<file path="config.mk">
export PLATFORM = asap7
export DESIGN_NAME = mmu_ctxload
export DESIGN_NICKNAME = d
export VERILOG_FILES = /design/src/rtl/mmu_ctxload.sv
export SDC_FILE = /design/constraint.sdc
export NUM_CORES = 1
export LEC_CHECK = 0
export CAP_MARGIN = 15
export CORE_ASPECT_RATIO = 0.8
export CORE_MARGIN = 1
export CORE_UTILIZATION = 30
export CORNER = BC
export DETAILED_ROUTE_END_ITERATION = 8
export DONT_BUFFER_PORTS = 1
export GPL_TIMING_DRIVEN = 0
export MAX_ROUTING_LAYER = M5
export PLACE_DENSITY = 0.49
export SKIP_LAST_GASP = 1
export SYNTH_ARGS = -nofsm -noshare
export SYNTH_HDL_FRONTEND = slang
export SYNTH_SLANG_ARGS = --single-unit
</file>
<file path="constraint.sdc">
# times in ps, capacitances in fF
create_clock -name i_eclk -period 540 [get_ports i_eclk]
set_clock_uncertainty 15 [all_clocks]
set_input_delay 27 -clock i_eclk [delete_from_list [all_inputs] [get_ports i_eclk]]
set_output_delay 27 -clock i_eclk [all_outputs]
set_load 1 [all_outputs]
</file>
<file path="src/rtl/mmu_ctxload.sv">
// Context-switch sequencer: holds NCTX shadow page-table contexts and streams one into the live
// MMU page table, one PTE per E-clock. Define MMU_CTXLOAD_IRQ_EN to drive the completion interrupt.
module mmu_ctxload #(
   parameter int NCTX_BITS = 2
) (
   input  logic       i_eclk,
   input  logic       i_reset_n,
   input  logic       i_cs,
   input  logic       i_rw,
   input  logic [3:0] i_addr,
   input  logic [7:0] i_data,
   output logic [7:0] o_data,
   output logic       o_ptwe,
   output logic [2:0] o_ptidx,
   output logic [7:0] o_ptdata,
   output logic       o_busy,
   output logic       o_irq_n
);

   localparam int NCTX = 1 << NCTX_BITS;

   typedef enum logic {
      IDLE = 1'b0,
      COPY = 1'b1
   } state_t;

   state_t state, state_nxt;

   logic [7:0]           store [NCTX*8];
   logic [NCTX_BITS-1:0] ctxsel;
   logic [NCTX_BITS-1:0] src;
   logic [NCTX_BITS-1:0] live;
   logic [3:0]           cnt;
   logic                 err;
   logic                 done;

   logic wr, rd;
   logic wr_entry, wr_ctxsel, wr_load, rd_status;
   logic busy, entry_blocked, load_go, copy_end;
   logic [7:0] status;

   assign wr        = i_cs & ~i_rw;
   assign rd        = i_cs & i_rw;
   assign wr_entry  = wr & ~i_addr[3];
   assign wr_ctxsel = wr & (i_addr == 4'h8);
   assign wr_load   = wr & (i_addr == 4'h9);
   assign rd_status = rd & (i_addr == 4'hA);

   assign busy          = (state == COPY);
   // The context being streamed is frozen for the whole copy window.
   assign entry_blocked = busy & (ctxsel == src);
   assign load_go       = wr_load & ~busy;
   // cnt reaches 8 on the edge after the last PTE write; that edge closes the copy.
   assign copy_end      = busy & (cnt == 4'd8);

   assign status = 8'(live) | {busy, err, done, 5'b00000};

   always_ff @(posedge i_eclk or negedge i_reset_n) begin
      if (!i_reset_n) state <= IDLE;
      else            state <= state_nxt;
   end

   always_comb begin
      state_nxt = state;
      case (state)
         IDLE:    if (load_go)  state_nxt = COPY;
         COPY:    if (copy_end) state_nxt = IDLE;
         default: state_nxt = IDLE;
      endcase
   end

   always_ff @(posedge i_eclk or negedge i_reset_n) begin
      if (!i_reset_n) begin
         ctxsel   <= '0;
         src      <= '0;
         live     <= '0;
         cnt      <= 4'd0;
         err      <= 1'b0;
         done     <= 1'b0;
         o_ptwe   <= 1'b0;
         o_ptidx  <= 3'd0;
         o_ptdata <= 8'h00;
      end else begin
         if (wr_ctxsel) ctxsel <= i_data[NCTX_BITS-1:0];

         if (load_go) begin
            src <= i_data[NCTX_BITS-1:0];
            cnt <= 4'd0;
         end

         if (busy && !copy_end) begin
            o_ptwe   <= 1'b1;
            o_ptidx  <= cnt[2:0];
            o_ptdata <= store[{src, cnt[2:0]}];
            cnt      <= cnt + 4'd1;
         end else begin
            o_ptwe <= 1'b0;
         end

         if (copy_end) live <= src;

         // Setting has priority over the clear-on-read of STATUS.
         if ((wr_load && busy) || (wr_entry && entry_blocked)) err <= 1'b1;
         else if (rd_status)                                   err <= 1'b0;

         if (copy_end)                  done <= 1'b1;
         else if (load_go || rd_status) done <= 1'b0;
      end
   end

   always_ff @(posedge i_eclk) begin
      if (wr_entry && !entry_blocked) store[{ctxsel, i_addr[2:0]}] <= i_data;
   end

   always_comb begin
      o_data = 8'h00;
      if (i_cs) begin
         if (!i_addr[3])            o_data = store[{ctxsel, i_addr[2:0]}];
         else if (i_addr == 4'h8)   o_data = 8'(ctxsel);
         else if (i_addr == 4'hA)   o_data = status;
      end
   end

   assign o_busy = busy;

`ifdef MMU_CTXLOAD_IRQ_EN
   assign o_irq_n = ~done;
`else
   assign o_irq_n = 1'b1;
`endif

endmodule

</file>
# ---- Yosys cells after proc, flatten, opt, wreduce, memory -nomap -nowiden
# Memory sizes are Yosys's and may differ from the RTL's. A register that Yosys moved wholly into a read port is not among the register bits.
# Cells that the tools add are included.
dict set report classes {
  add_sub_neg 1
  n_eq_ne 5
  muxes 16
  bitwise 13
  n_reduce_logical 12
}
# op n
set op_table {}
lappend op_table {{$mux 8} 4}
lappend op_table {{$eq 4x4->1 const B} 4}
lappend op_table {{$and 1x1->1} 9}
lappend op_table {{$mux 1} 9}
lappend op_table {{$mux 4} 2}
lappend op_table {{$or 2x8->8} 1}
lappend op_table {{$reduce_bool 2->1} 3}
lappend op_table {{$add 4x1->4 const B} 1}
lappend op_table {{$logic_and 1x1->1} 4}
lappend op_table {{$logic_not 1->1} 3}
lappend op_table {{$not 1->1} 3}
lappend op_table {{$eq 2x2->1} 1}
lappend op_table {{$logic_or 1x1->1} 2}
lappend op_table {{$pmux 1 s2} 1}
dict set report word_totals {
  regBits 17
  mem_bits_rw 256
  inputBits 16
  elab_cells 57
  mem_count 1
}
# memory words word_bits rd rd_ports_with_merged_regs write_ports line_no
set memory_table {}
lappend memory_table {store 32 8 2 1 1 29} ;# logic [7:0] store [NCTX*8];

# ---- Logic depth before layout (Yosys ltp)
# Gate-level depths: netlist (run 1).
dict set report depth {
  depth_word 7
  mapped_depth 9
  ltp_nobuf 7
}

# ---- Least setup slack after synthesis (run 1)
# No wires, ideal clock.
dict set report synth_timing {
  path_type {flip-flop to flip-flop}
  startpoint {register cnt[1]}
  endpoint {register o_ptdata[0], read port of store}
  setup_ps 15.3
  arrival_time_ps 206.8
  path_slack_ps 302.9
  stages_incl_launch_ff 9
  n_path_buf 3
  period_less_slack_ps 237.1
  cell_sequence {DFFASRHQNx1 -> BUFx2 -> AND2x2 -> BUFx3 -> BUFx3 -> AOI22x1 -> AOI221x1 -> OR3x1 -> NAND3x1}
}
dict set report synth_between {
  elab_chain_len 4
}
# element line_no
set synth_lines {}
lappend synth_lines {{start, declared} 33} ;# logic [3:0] cnt;
lappend synth_lines {{start signal, assigned} 95} ;# cnt <= cnt + 4'd1;
lappend synth_lines {{$eq 4x4->1} 54} ;# assign copy_end = busy & (cnt == 4'd8);
lappend synth_lines {{$and 1x1->1} 54}
lappend synth_lines {{$logic_not 1->1} 91} ;# if (busy && !copy_end) begin
lappend synth_lines {{$logic_and 1x1->1} 91}
lappend synth_lines {{end, declared} 15} ;# output logic [7:0] o_ptdata,
# Several ways; a longest one is shown, not always the timed one.
# A chain may end at the register's enable or synchronous reset.

# ---- Final worst setup path (run 1)
dict set report layout_timing {
  startpoint {register ctxsel[0]}
  endpoint {output o_data[2]}
}
dict set report layout_between {
  elab_chain_len 3
}
# element line_no
set layout_lines {}
lappend layout_lines {{start, declared} 30} ;# logic [NCTX_BITS-1:0] ctxsel;
lappend layout_lines {{start signal, assigned} 84} ;# if (wr_ctxsel) ctxsel <= i_data[NCTX_BITS-1:0];
lappend layout_lines {{$mem_v2 32x8} n/a}
lappend layout_lines {{$mux 8} 118} ;# if (!i_addr[3]) o_data = store[{ctxsel, i_addr[2:0]}];
lappend layout_lines {{$mux 8} 117} ;# if (i_cs) begin
lappend layout_lines {{end, declared} 12} ;# output logic [7:0] o_data,
# Every way passes these cells.

==> flow_summary.toml, run 1 <==
[routing]
route.detailed.drc = 0
vias = 20200
wire_per_inst_um = 4.38
ant_nets = 0
first_iter_violations = 534
wirelength_um = 9650
firstDrtPassIters = 6
vias_per_cell = 9.16

[yosys]
synth_top_area_cell = "DFFHQNx1"
yosys_most_used_dff = "DFFHQNx1"
netlist.area_leader.share_pct = 32.2
syn_inst = 1854
synth-seq-area-share_pct = 36.3
ys.warnings.count = 1
synth-seq-cells = 281
yosysUniqueCellTypes = 36
synthTopCellsByCount = "276 x NAND2x1, 256 x DFFHQNx1, 199 x AO21x1, 197 x OA21x2, 160 x AND3x1"
synth.most_common_cell = "NAND2x1"
synth_area_leaders = "DFFHQNx1 32%, NAND2x1 10%, OA21x2 8.7%, AO21x1 7.5%, OA211x2 7.4%"
async_reset_ff_share_pct = 8.90
synth_area_um2 = 232
synth_area_per_cell_um2 = 0.125

[critical_path]
crit_chain = "BUFx4f -> INVx1 -> AND3x1 -> BUFx3 -> BUFx2 -> OA21x2 -> OR4x1 -> OA21x2"
critPathMaxFanout = 10
endpoint_kind = "output port"
critical_path_class = "flop to output port"
cp_common_cell = "OA21x2"
required_ps = 498
cp_data_arrival_time_ps = 305
start_kind = "flop"
cp_slowest_stage_delay_ps = 42
slowest_stage = "DFFASRHQNx1"

[global_routing]
grt_pass1_vias = 16000
grtUsageTotal_pct = 16.1
grt_max_degree = 26
grt_first_pass_wirelength_um = 12700
grt_overflow_total = 0

[finish]
multiInputGateArea_um2 = 126
drive_gt1_share_pct = 35.3
area_delta_synth_final_pct = 8.28
final_nets = 1982
nFillCells = 3580
ff_latch_area_um2 = 84.1
n_antenna_cell = 0

[sta]
hold_violations = 0
finalCriticalPeriod_ps = 347
setup_violations = 0
fmax_mhz = 2880
drv_slew = 0
tightestPinTransition_ps = 85.4
worst_slack_ps = 193
fin_setup_tns_ps = 0
period_share_pct = 64.3
max-slew-margin-rel_pct = 73.3
rsz0062_at_grt = "false"

[status]
outcome = "finished, final reports clean"

[floorplanning]
die_h_um = 26.9
core_um2 = 763
die_w_um = 33.1
die-area_um2 = 889
start_util_pct = 30.4
rows = 91
ios = 38

[cts]
ctsRootBufferMaster = "BUFx8"
cts_tree = "done"
clkSlewWorstSetupHoldPaths_ps = 23
clk_latency_ps = 69
cts_setup_buffers = 0
cts_hold_buffers = 68
cts_max_path_buffers = 3
cts.sinks = 281
htree_levels = 1
cts_buffers = 17
cts_resized = 0

[run]
max_cap_violations = 0

[placed_design]
io_buffers = 0
place_ws_ps = 245
finalWeightedCongestion = 0.747
place_hpwl_um = 6940

[power_and_ir_drop]
p_comb_share_pct = 42.5
p_sw_w = 0.00111
peakVddDrop_mv = 3.01
pwr_density_cell_nw_per_um2 = 11600
swShare_pct = 38.0
p_leak_nw = 165
power_frac_clock_pct = 21.0
p_seq_share_pct = 36.4
internal_power_w = 0.00180

[min_path]
hold_path_class = "input pin to flop"
[metal layers]
layer  GRT usage, %  vias to the layer above  wire, µm
M4             5.48                      131      1540
M7                -                        -         0
M5             1.04                        0       126
M3             21.7                     1935      4010
M1                -                     6663         -
M2             32.7                    11400      3970
M6                -                        0         0
[path summary, 6_finish.rpt]
| check | startpoint | endpoint | slack [ps] | cells past startpoint |
|---|---|---|---|---|
| max reg2reg | cnt[1]$_DFFE_PN0P_ | o_ptdata[0]$_DFFE_PN0P_ | 231 | 7 |
| max in group asynchronous | i_reset_n | ctxsel[0]$_DFFE_PN0P_ | 474 | 6 |
| min in group asynchronous | i_reset_n | o_ptdata[5]$_DFFE_PN0P_ | 10 | 6 |
| min | i_data[5] | store[18][5]$_DFFE_PP_ | 3 | 4 |
| min reg2reg | live[1]$_DFFE_PN0P_ | live[1]$_DFFE_PN0P_ | 28 | 1 |
| max | ctxsel[0]$_DFFE_PN0P_ | o_data[2] | 193 | 8 |
[kinds of logic after synthesis]
kind of cell    synth area share (%)
xor+xnor                       0.289
flops                           36.3
other cells                   0.0189
buf+inv                         9.38
simple gates                    22.3
compound gates                  31.7
[registers in the layout (all words and copies together), names as in the netlist]
register and cells:
ctxsel 2, src 2, live 2, store 256, err 1, o_ptidx 3, o_busy 1, cnt 4
o_ptwe 1, o_ptdata 8, done 1
[power groups by stage]
stage	logic, W	clock network (W)	registers (W)
floorplan	0.000944	0	0.00106
global placement	0.00119	0	0.00109
detailed placement	0.00119	0	0.00109
CTS	0.00120	0.000613	0.00106
global route	0.00126	0.000633	0.00107
finish	0.00124	0.000613	0.00106
[cells in the final DEF, fill, tap and decap left out, types with 24 or more instances in the layout]
master | synthesis | layout
NAND2x1 | 276 | 276
DFFHQNx1 | 256 | 256
AO21x1 | 199 | 199
OA21x2 | 197 | 197
BUFx2 | 121 | 194
AND3x1 | 160 | 160
INVx1 | 156 | 156
OA211x2 | 147 | 147
BUFx3 | 35 | 35
AND2x2 | 32 | 32
TIEHIx1 | 1 | 26
AO221x1 | 25 | 25
DFFASRHQNx1 | 25 | 25
OR4x1 | 24 | 24
[metrics by stage]
step,util (%),std cells,cell area (µm²),power [W],hold slack (ps)
final,32.9,2203,251,0.00291,3.47
after global routing,32.9,2203,251,0.00296,1.76
after CTS,32.9,2203,251,0.00288,0.100
after detailed placement,31.4,2107,240,0.00227,-4.34
after global placement,31.4,2107,240,0.00227,-4.30
after floorplan,-,1879,233,0.00201,-4.90
[worst max-delay path, delay by kind of cell, from the launching register on]
family | cells | cell delay (ps)
AOI/OAI and AO/OA | 2 | 43
DFF | 1 | 42
buffers and inverters | 4 | 88
and+or+nand+nor | 2 | 52
[layout make-up]
class / instances / share of cell area, %
clock buffers: 23 / 2.32
multi-input cells: 1238 / 50.2
clock inverters: 5 / 0.279
well taps: 228 / 2.65
repair buffers: 68 / 1.97
plain buffers: 175 / 5.88
inverters: 159 / 2.79
tie cells: 26 / 0.453
flip-flops and latches: 281 / 33.5
Power figures use the tool's default switching activity.
==> inputs of run 2 (changes only) <==
--- a/config.mk
+++ b/config.mk
@@ -14,7 +14,7 @@
 export DONT_BUFFER_PORTS = 1
 export GPL_TIMING_DRIVEN = 0
 export MAX_ROUTING_LAYER = M5
-export PLACE_DENSITY = 0.49
+export PLACE_DENSITY = 0.51
 export SKIP_LAST_GASP = 1
 export SYNTH_ARGS = -nofsm -noshare
 export SYNTH_HDL_FRONTEND = slang
==> constraint.sdc (replaced) <==
# times in ps, capacitances in fF
create_clock -name i_eclk -period 310 [get_ports i_eclk]
set_clock_uncertainty 15 [all_clocks]
set_input_delay 15.5 -clock i_eclk [delete_from_list [all_inputs] [get_ports i_eclk]]
set_output_delay 15.5 -clock i_eclk [all_outputs]
set_load 1 [all_outputs]
==> run 2 against run 1 <==
Clock power grew 68%. Core utilization grew 0.44 points. Hold slack gained 2.0 ps.
==> flow_summary.toml, run 2 (synthesized netlist as in run 1, its figures left out) <==
[cts]
cts_max_path_buffers = 3
clk_latency_ps = 70
cts.sinks = 281
cts_buffers = 16
cts_tree = "done"
ctsRootBufferMaster = "BUFx8"
clkSlewWorstSetupHoldPaths_ps = 14
htree_levels = 1

[power_and_ir_drop]
p_sw_w = 0.00194
power_frac_clock_pct = 20.2
p_comb_share_pct = 43.5
peakVddDrop_mv = 5.65
swShare_pct = 38.2
p_leak_nw = 169
internal_power_w = 0.00314
p_seq_share_pct = 36.2
pwr_density_cell_nw_per_um2 = 20000

[routing]
ant_nets = 0
firstDrtPassIters = 5
wire_per_inst_um = 4.29
first_iter_violations = 657
vias = 20500
wirelength_um = 9590
vias_per_cell = 9.17
route.detailed.drc = 0

[placed_design]
place_inst = 2107
finalWeightedCongestion = 0.774
placed_cell_area_um2 = 240
io_buffers = 0
place_ws_ps = 11.5
place_hpwl_um = 6840

[finish]
final_util_pct = 33.4
stdcell_count = 2236
final_cell_mix = "276 x NAND2x1, 256 x DFFHQNx1, 204 x BUFx2"
final_nets = 2015
drive_gt1_share_pct = 36.7
area_delta_synth_final_pct = 9.72
final_area_um2 = 255
nFillCells = 3605
final_common_cell = "NAND2x1"
largest_reg_flops = 256
n_antenna_cell = 0

[floorplanning]
core_um2 = 763
die_w_um = 33.1
die-area_um2 = 889
rows = 91
ios = 38
start_util_pct = 30.4
die_h_um = 26.9

[global_routing]
grt_overflow_total = 0
m2_usage_pct = 31.7
m3_usage_pct = 22.1
grt_pass1_vias = 16300
use_m4_pct = 5.50
grt_max_degree = 26
grt-busiest-layer = "M2"
grtUsageTotal_pct = 16.0
grt_first_pass_wirelength_um = 12600

[sta]
fmax_mhz = 3250
period_share_pct = 99.2
tightestPinTransition_ps = 84.2
worst_slack_ps = 2.48
rsz0062_at_grt = "true"
max-slew-margin-rel_pct = 73.7
fin_setup_tns_ps = 0
hold_violations = 0
drv_slew = 0
finalCriticalPeriod_ps = 308
setup_violations = 0

[critical_path]
critical_path_class = "flop to output port"
slowest_stage = "DFFASRHQNx1"
endpoint_kind = "output port"
cp_data_arrival_time_ps = 277
critPathMaxFanout = 10
start_kind = "flop"
cp_num_buf_inv = 3
crit_chain = "BUFx6f -> BUFx3 -> AND3x1 -> BUFx4f -> OA21x2 -> AO21x1 -> OR4x1 -> AO32x1"
required_ps = 280
critical-path-top-delay-family = "compound AO/OA/AOI/OAI gates"
cp_slowest_stage_delay_ps = 44

[status]
outcome = "finished, final reports clean"

[run]
max_cap_violations = 0

[min_path]
hold_path_class = "input pin to flop"
[run 2: worst paths after layout]
path	slack, ps	startpoint	depth (start not counted)	to
worst min register to register	27	live[1]$_DFFE_PN0P_	1	live[1]$_DFFE_PN0P_
min in group asynchronous	11	i_reset_n	8	o_ptdata[1]$_DFFE_PN0P_
worst max register to register	7	ctxsel[1]$_DFFE_PN0P_	10	store[3][5]$_DFFE_PP_
worst min-delay path	5	i_data[4]	5	store[16][4]$_DFFE_PP_
worst max-delay path	2	ctxsel[1]$_DFFE_PN0P_	8	o_data[0]
max in group asynchronous	215	i_reset_n	9	o_ptdata[3]$_DFFE_PN0P_
[run 2: repair_timing]
item,4_1_cts,5_1_grt
gates resized for setup,23,19
hold buffers,88,0
pin swaps,7,18
hold endpoints to repair,292,0
setup endpoints to repair,8,10
gates cloned,0,1
setup buffers,6,8
[run 2: area by class of cell]
cell class                      count  area (µm²)  share of cell area (%)
Timing Repair Buffer              103        7.83                    3.08
Clock inverter                      7       0.569                   0.223
Tap cell                          228        6.65                    2.61
Buffer                            174        15.4                    6.05
Tie cell                           26        1.14                   0.447
Multi-Input combinational cell   1238         126                    49.6
Clock buffer                       20        5.44                    2.14
Sequential cell                   281        84.1                    33.0
Inverter                          159        7.10                    2.79
[run 2: through the flow]
step | total power (W) | hold slack, ps
2_1_floorplan | 0.00350 | -16.4
5_1_grt | 0.00515 | 2.34
3_5_place_dp | 0.00396 | -15.9
4_1_cts | 0.00500 | 0.0305
3_3_place_gp | 0.00396 | -15.7
6_report | 0.00509 | 5.50
[run 2: power groups by stage]
stage	combinational, W	sequential (W)	clock [W]
6_report	0.00221	0.00184	0.00103
5_1_grt	0.00224	0.00185	0.00107
4_1_cts	0.00213	0.00185	0.00103
3_5_place_dp	0.00207	0.00189	0
3_3_place_gp	0.00207	0.00189	0
2_1_floorplan	0.00164	0.00185	0
[run 2: worst reg2reg max path, stage by stage (launching register included)]
cell and delay, ps:
DFFASRHQNx1 44, BUFx6f 17, BUFx3 17, XOR2x1 15, OR3x2 20, AND4x2 46, BUFx12f 24, NAND2x2 45
BUFx12f 24, NAND2x1 10, OA21x2 17
[run 2: metal layers]
layer / part of all wire (%) / vias to the layer above / wire, µm
M7: 0 / - / 0
M6: 0 / 0 / 0
M5: 1.5 / 0 / 144
M4: 15 / 134 / 1480
M3: 42 / 2025 / 4040
M2: 41 / 11600 / 3920
M1: - / 6730 / -
==> inputs of run 3 (changes only) <==
--- a/config.mk
+++ b/config.mk
@@ -15,6 +15,7 @@
 export GPL_TIMING_DRIVEN = 0
 export MAX_ROUTING_LAYER = M5
 export PLACE_DENSITY = 0.51
+export REMOVE_ABC_BUFFERS = 1
 export SKIP_LAST_GASP = 1
 export SYNTH_ARGS = -nofsm -noshare
 export SYNTH_HDL_FRONTEND = slang
==> run 3 against run 2 <==
The run now ends with setup timing unresolved. Global-route usage fell by 3.3 points. Via count fell by 9.5%. Final cell count fell by 3.9%. Die area did not move. Clock power barely moved. Count of clock-buffer cells in the layout rose by 5. Critical path depth fell by 2. Total power rose by 0.88%. Worst setup slack got worse by 41 ps. Fmax fell by 12%. Sequential power barely moved. Critical endpoint is now o_data[1]. Largest cell class unchanged.
==> flow_summary.toml, run 3 (synthesized netlist as in run 1, its figures left out) <==
[power_and_ir_drop]
peakVddDrop_mv = 6.29
swShare_pct = 35.8
p_seq_share_pct = 36.1
internal_power_w = 0.00329
p_sw_w = 0.00184
pwr_density_cell_nw_per_um2 = 20200
p_leak_nw = 172
p_comb_share_pct = 43.7
power_frac_clock_pct = 20.2

[critical_path]
endpoint_kind = "output port"
critical_path_class = "input pin to output port"
cp_data_arrival_time_ps = 318
ff2ff_setup_slack_ps = -6
cp_slowest_stage_delay_ps = 50
slowest_stage = "OA211x2"
r2r_start = "cnt[1]$_DFFE_PN0P_"
crit_chain = "BUFx16f -> OA211x2 -> OA21x2 -> OR4x1 -> OR4x1 -> AO32x1"
start_kind = "input pin"
critPathMaxFanout = 86
cp_num_buf_inv = 1
crit_start = "i_addr[0]"
cp_common_cell = "OR4x1"
critical-path-top-delay-family = "compound AO/OA/AOI/OAI gates"
required_ps = 280

[sta]
rsz0062_at_grt = "true"
setup_violations = 9
max-slew-margin-rel_pct = 27.7
fmax_mhz = 2870
finalCriticalPeriod_ps = 348
fin_setup_tns_ps = -185
drv_slew = 0
period_share_pct = 112
worst_slack_ps = -38.1
tightestPinTransition_ps = 231
hold_violations = 0

[global_routing]
grt_max_degree = 262
grt_overflow_total = 0
grtUsageTotal_pct = 12.7
grt_pass1_vias = 15400
grt_first_pass_wirelength_um = 10500

[routing]
vias = 18600
wire_per_inst_um = 3.55
first_iter_violations = 454
vias_per_cell = 8.64
ant_nets = 0
route.detailed.drc = 0
firstDrtPassIters = 4
wirelength_um = 7620

[placed_design]
finalWeightedCongestion = 0.633
placed_cell_area_um2 = 229
place_hpwl_um = 4270
place_inst = 1949
io_buffers = 0

[floorplanning]
ios = 38
start_util_pct = 30.4
die_w_um = 33.1
die-area_um2 = 889
die_h_um = 26.9
rows = 91
core_um2 = 763

[run]
max_cap_violations = 0

[cts]
cts_tree = "done"
ctsRootBufferMaster = "BUFx8"
cts_max_path_buffers = 3
cts_buffers = 16
cts.sinks = 281
htree_levels = 1
clkSlewWorstSetupHoldPaths_ps = 17
clk_latency_ps = 68

[finish]
area_delta_synth_final_pct = 9.45
nFillCells = 3487
stdcell_count = 2149
final_cell_mix = "270 x NAND2x1, 256 x DFFHQNx1, 199 x AO21x1"
final_area_um2 = 254
n_antenna_cell = 0
largest_reg_flops = 256
drive_gt1_share_pct = 34.8
final_common_cell = "NAND2x1"
final_nets = 1929

[min_path]
hold_start = "i_cs"
hold_path_class = "input pin to flop"

[status]
outcome = "finished with violations"
violations = "setup timing"
run 3: power groups by stage:
stage | Combinational [W] | Clock [W] | Sequential, W
after floorplan | 0.00142 | 0 | 0.00197
after global placement | 0.00177 | 0 | 0.00206
after detailed placement | 0.00189 | 0 | 0.00193
after CTS | 0.00211 | 0.00104 | 0.00185
after global routing | 0.00230 | 0.00108 | 0.00186
final | 0.00224 | 0.00104 | 0.00185
run 3: path summary, 6_finish.rpt:
kind / depth (start not counted) / end
max: 6 / o_data[1]
min: 5 / err$_DFFE_PN0P_
max reg2reg: 8 / o_ptdata[2]$_DFFE_PN0P_
min reg2reg: 1 / live[1]$_DFFE_PN0P_
max in group asynchronous: 8 / o_ptidx[1]$_DFFE_PN0P_
min in group asynchronous: 7 / o_ptdata[3]$_DFFE_PN0P_
run 3: worst min-delay path: cells and delay by family:
kind                   cells  cell delay (ps)
buffers and inverters      3               44
AND/OR/NAND/NOR            1               23
AO/OA/AOI/OAI              1               16
run 3: cell type report:
type / instances / area [µm²] / share of cell area (%)
flip-flops and latches: 281 / 84.1 / 33.1
repair buffers: 179 / 19.3 / 7.60
clock buffers: 25 / 6.02 / 2.37
clock inverters: 1 / 0.0583 / 0.0230
inverters: 159 / 7.51 / 2.96
well taps: 228 / 6.65 / 2.62
repair inverters: 1 / 0.117 / 0.0459
tie cells: 26 / 1.14 / 0.448
multi-input cells: 1249 / 129 / 50.8
run 3: timing repair:
action	in CTS	in global routing
hold buffers	64	4
setup buffers	53	39
gates resized for setup	56	18
endpoints found under the setup margin	264	121
gates cloned	11	3
pin swaps	26	24
endpoints found under the hold margin	292	6
run 3: layer usage:
| metal | wire length [µm] | GRT usage (%) | vias to the layer above | share of wire (%) |
|---|---|---|---|---|
| M1 | - | - | 6578 | - |
| M2 | 3170 | 24.6 | 10500 | 42 |
| M3 | 3270 | 17.5 | 1385 | 43 |
| M4 | 1050 | 4.59 | 99 | 14 |
| M5 | 134 | 1.22 | 0 | 1.8 |
| M6 | 0 | - | 0 | 0 |
| M7 | 0 | - | - | 0 |
run 3: metrics by stage:
step                      hold slack [ps]  total power [W]  util (%)  setup WS [ps]
after global routing                0.451          0.00524      33.3          -28.2
after global placement              -15.8          0.00382      29.5           -391
final                                3.82          0.00513      33.3          -38.1
after floorplan                     -16.4          0.00339         -           -155
after CTS                           0.181          0.00500      32.6          -11.2
after detailed placement            -15.9          0.00382      30.1          -98.7
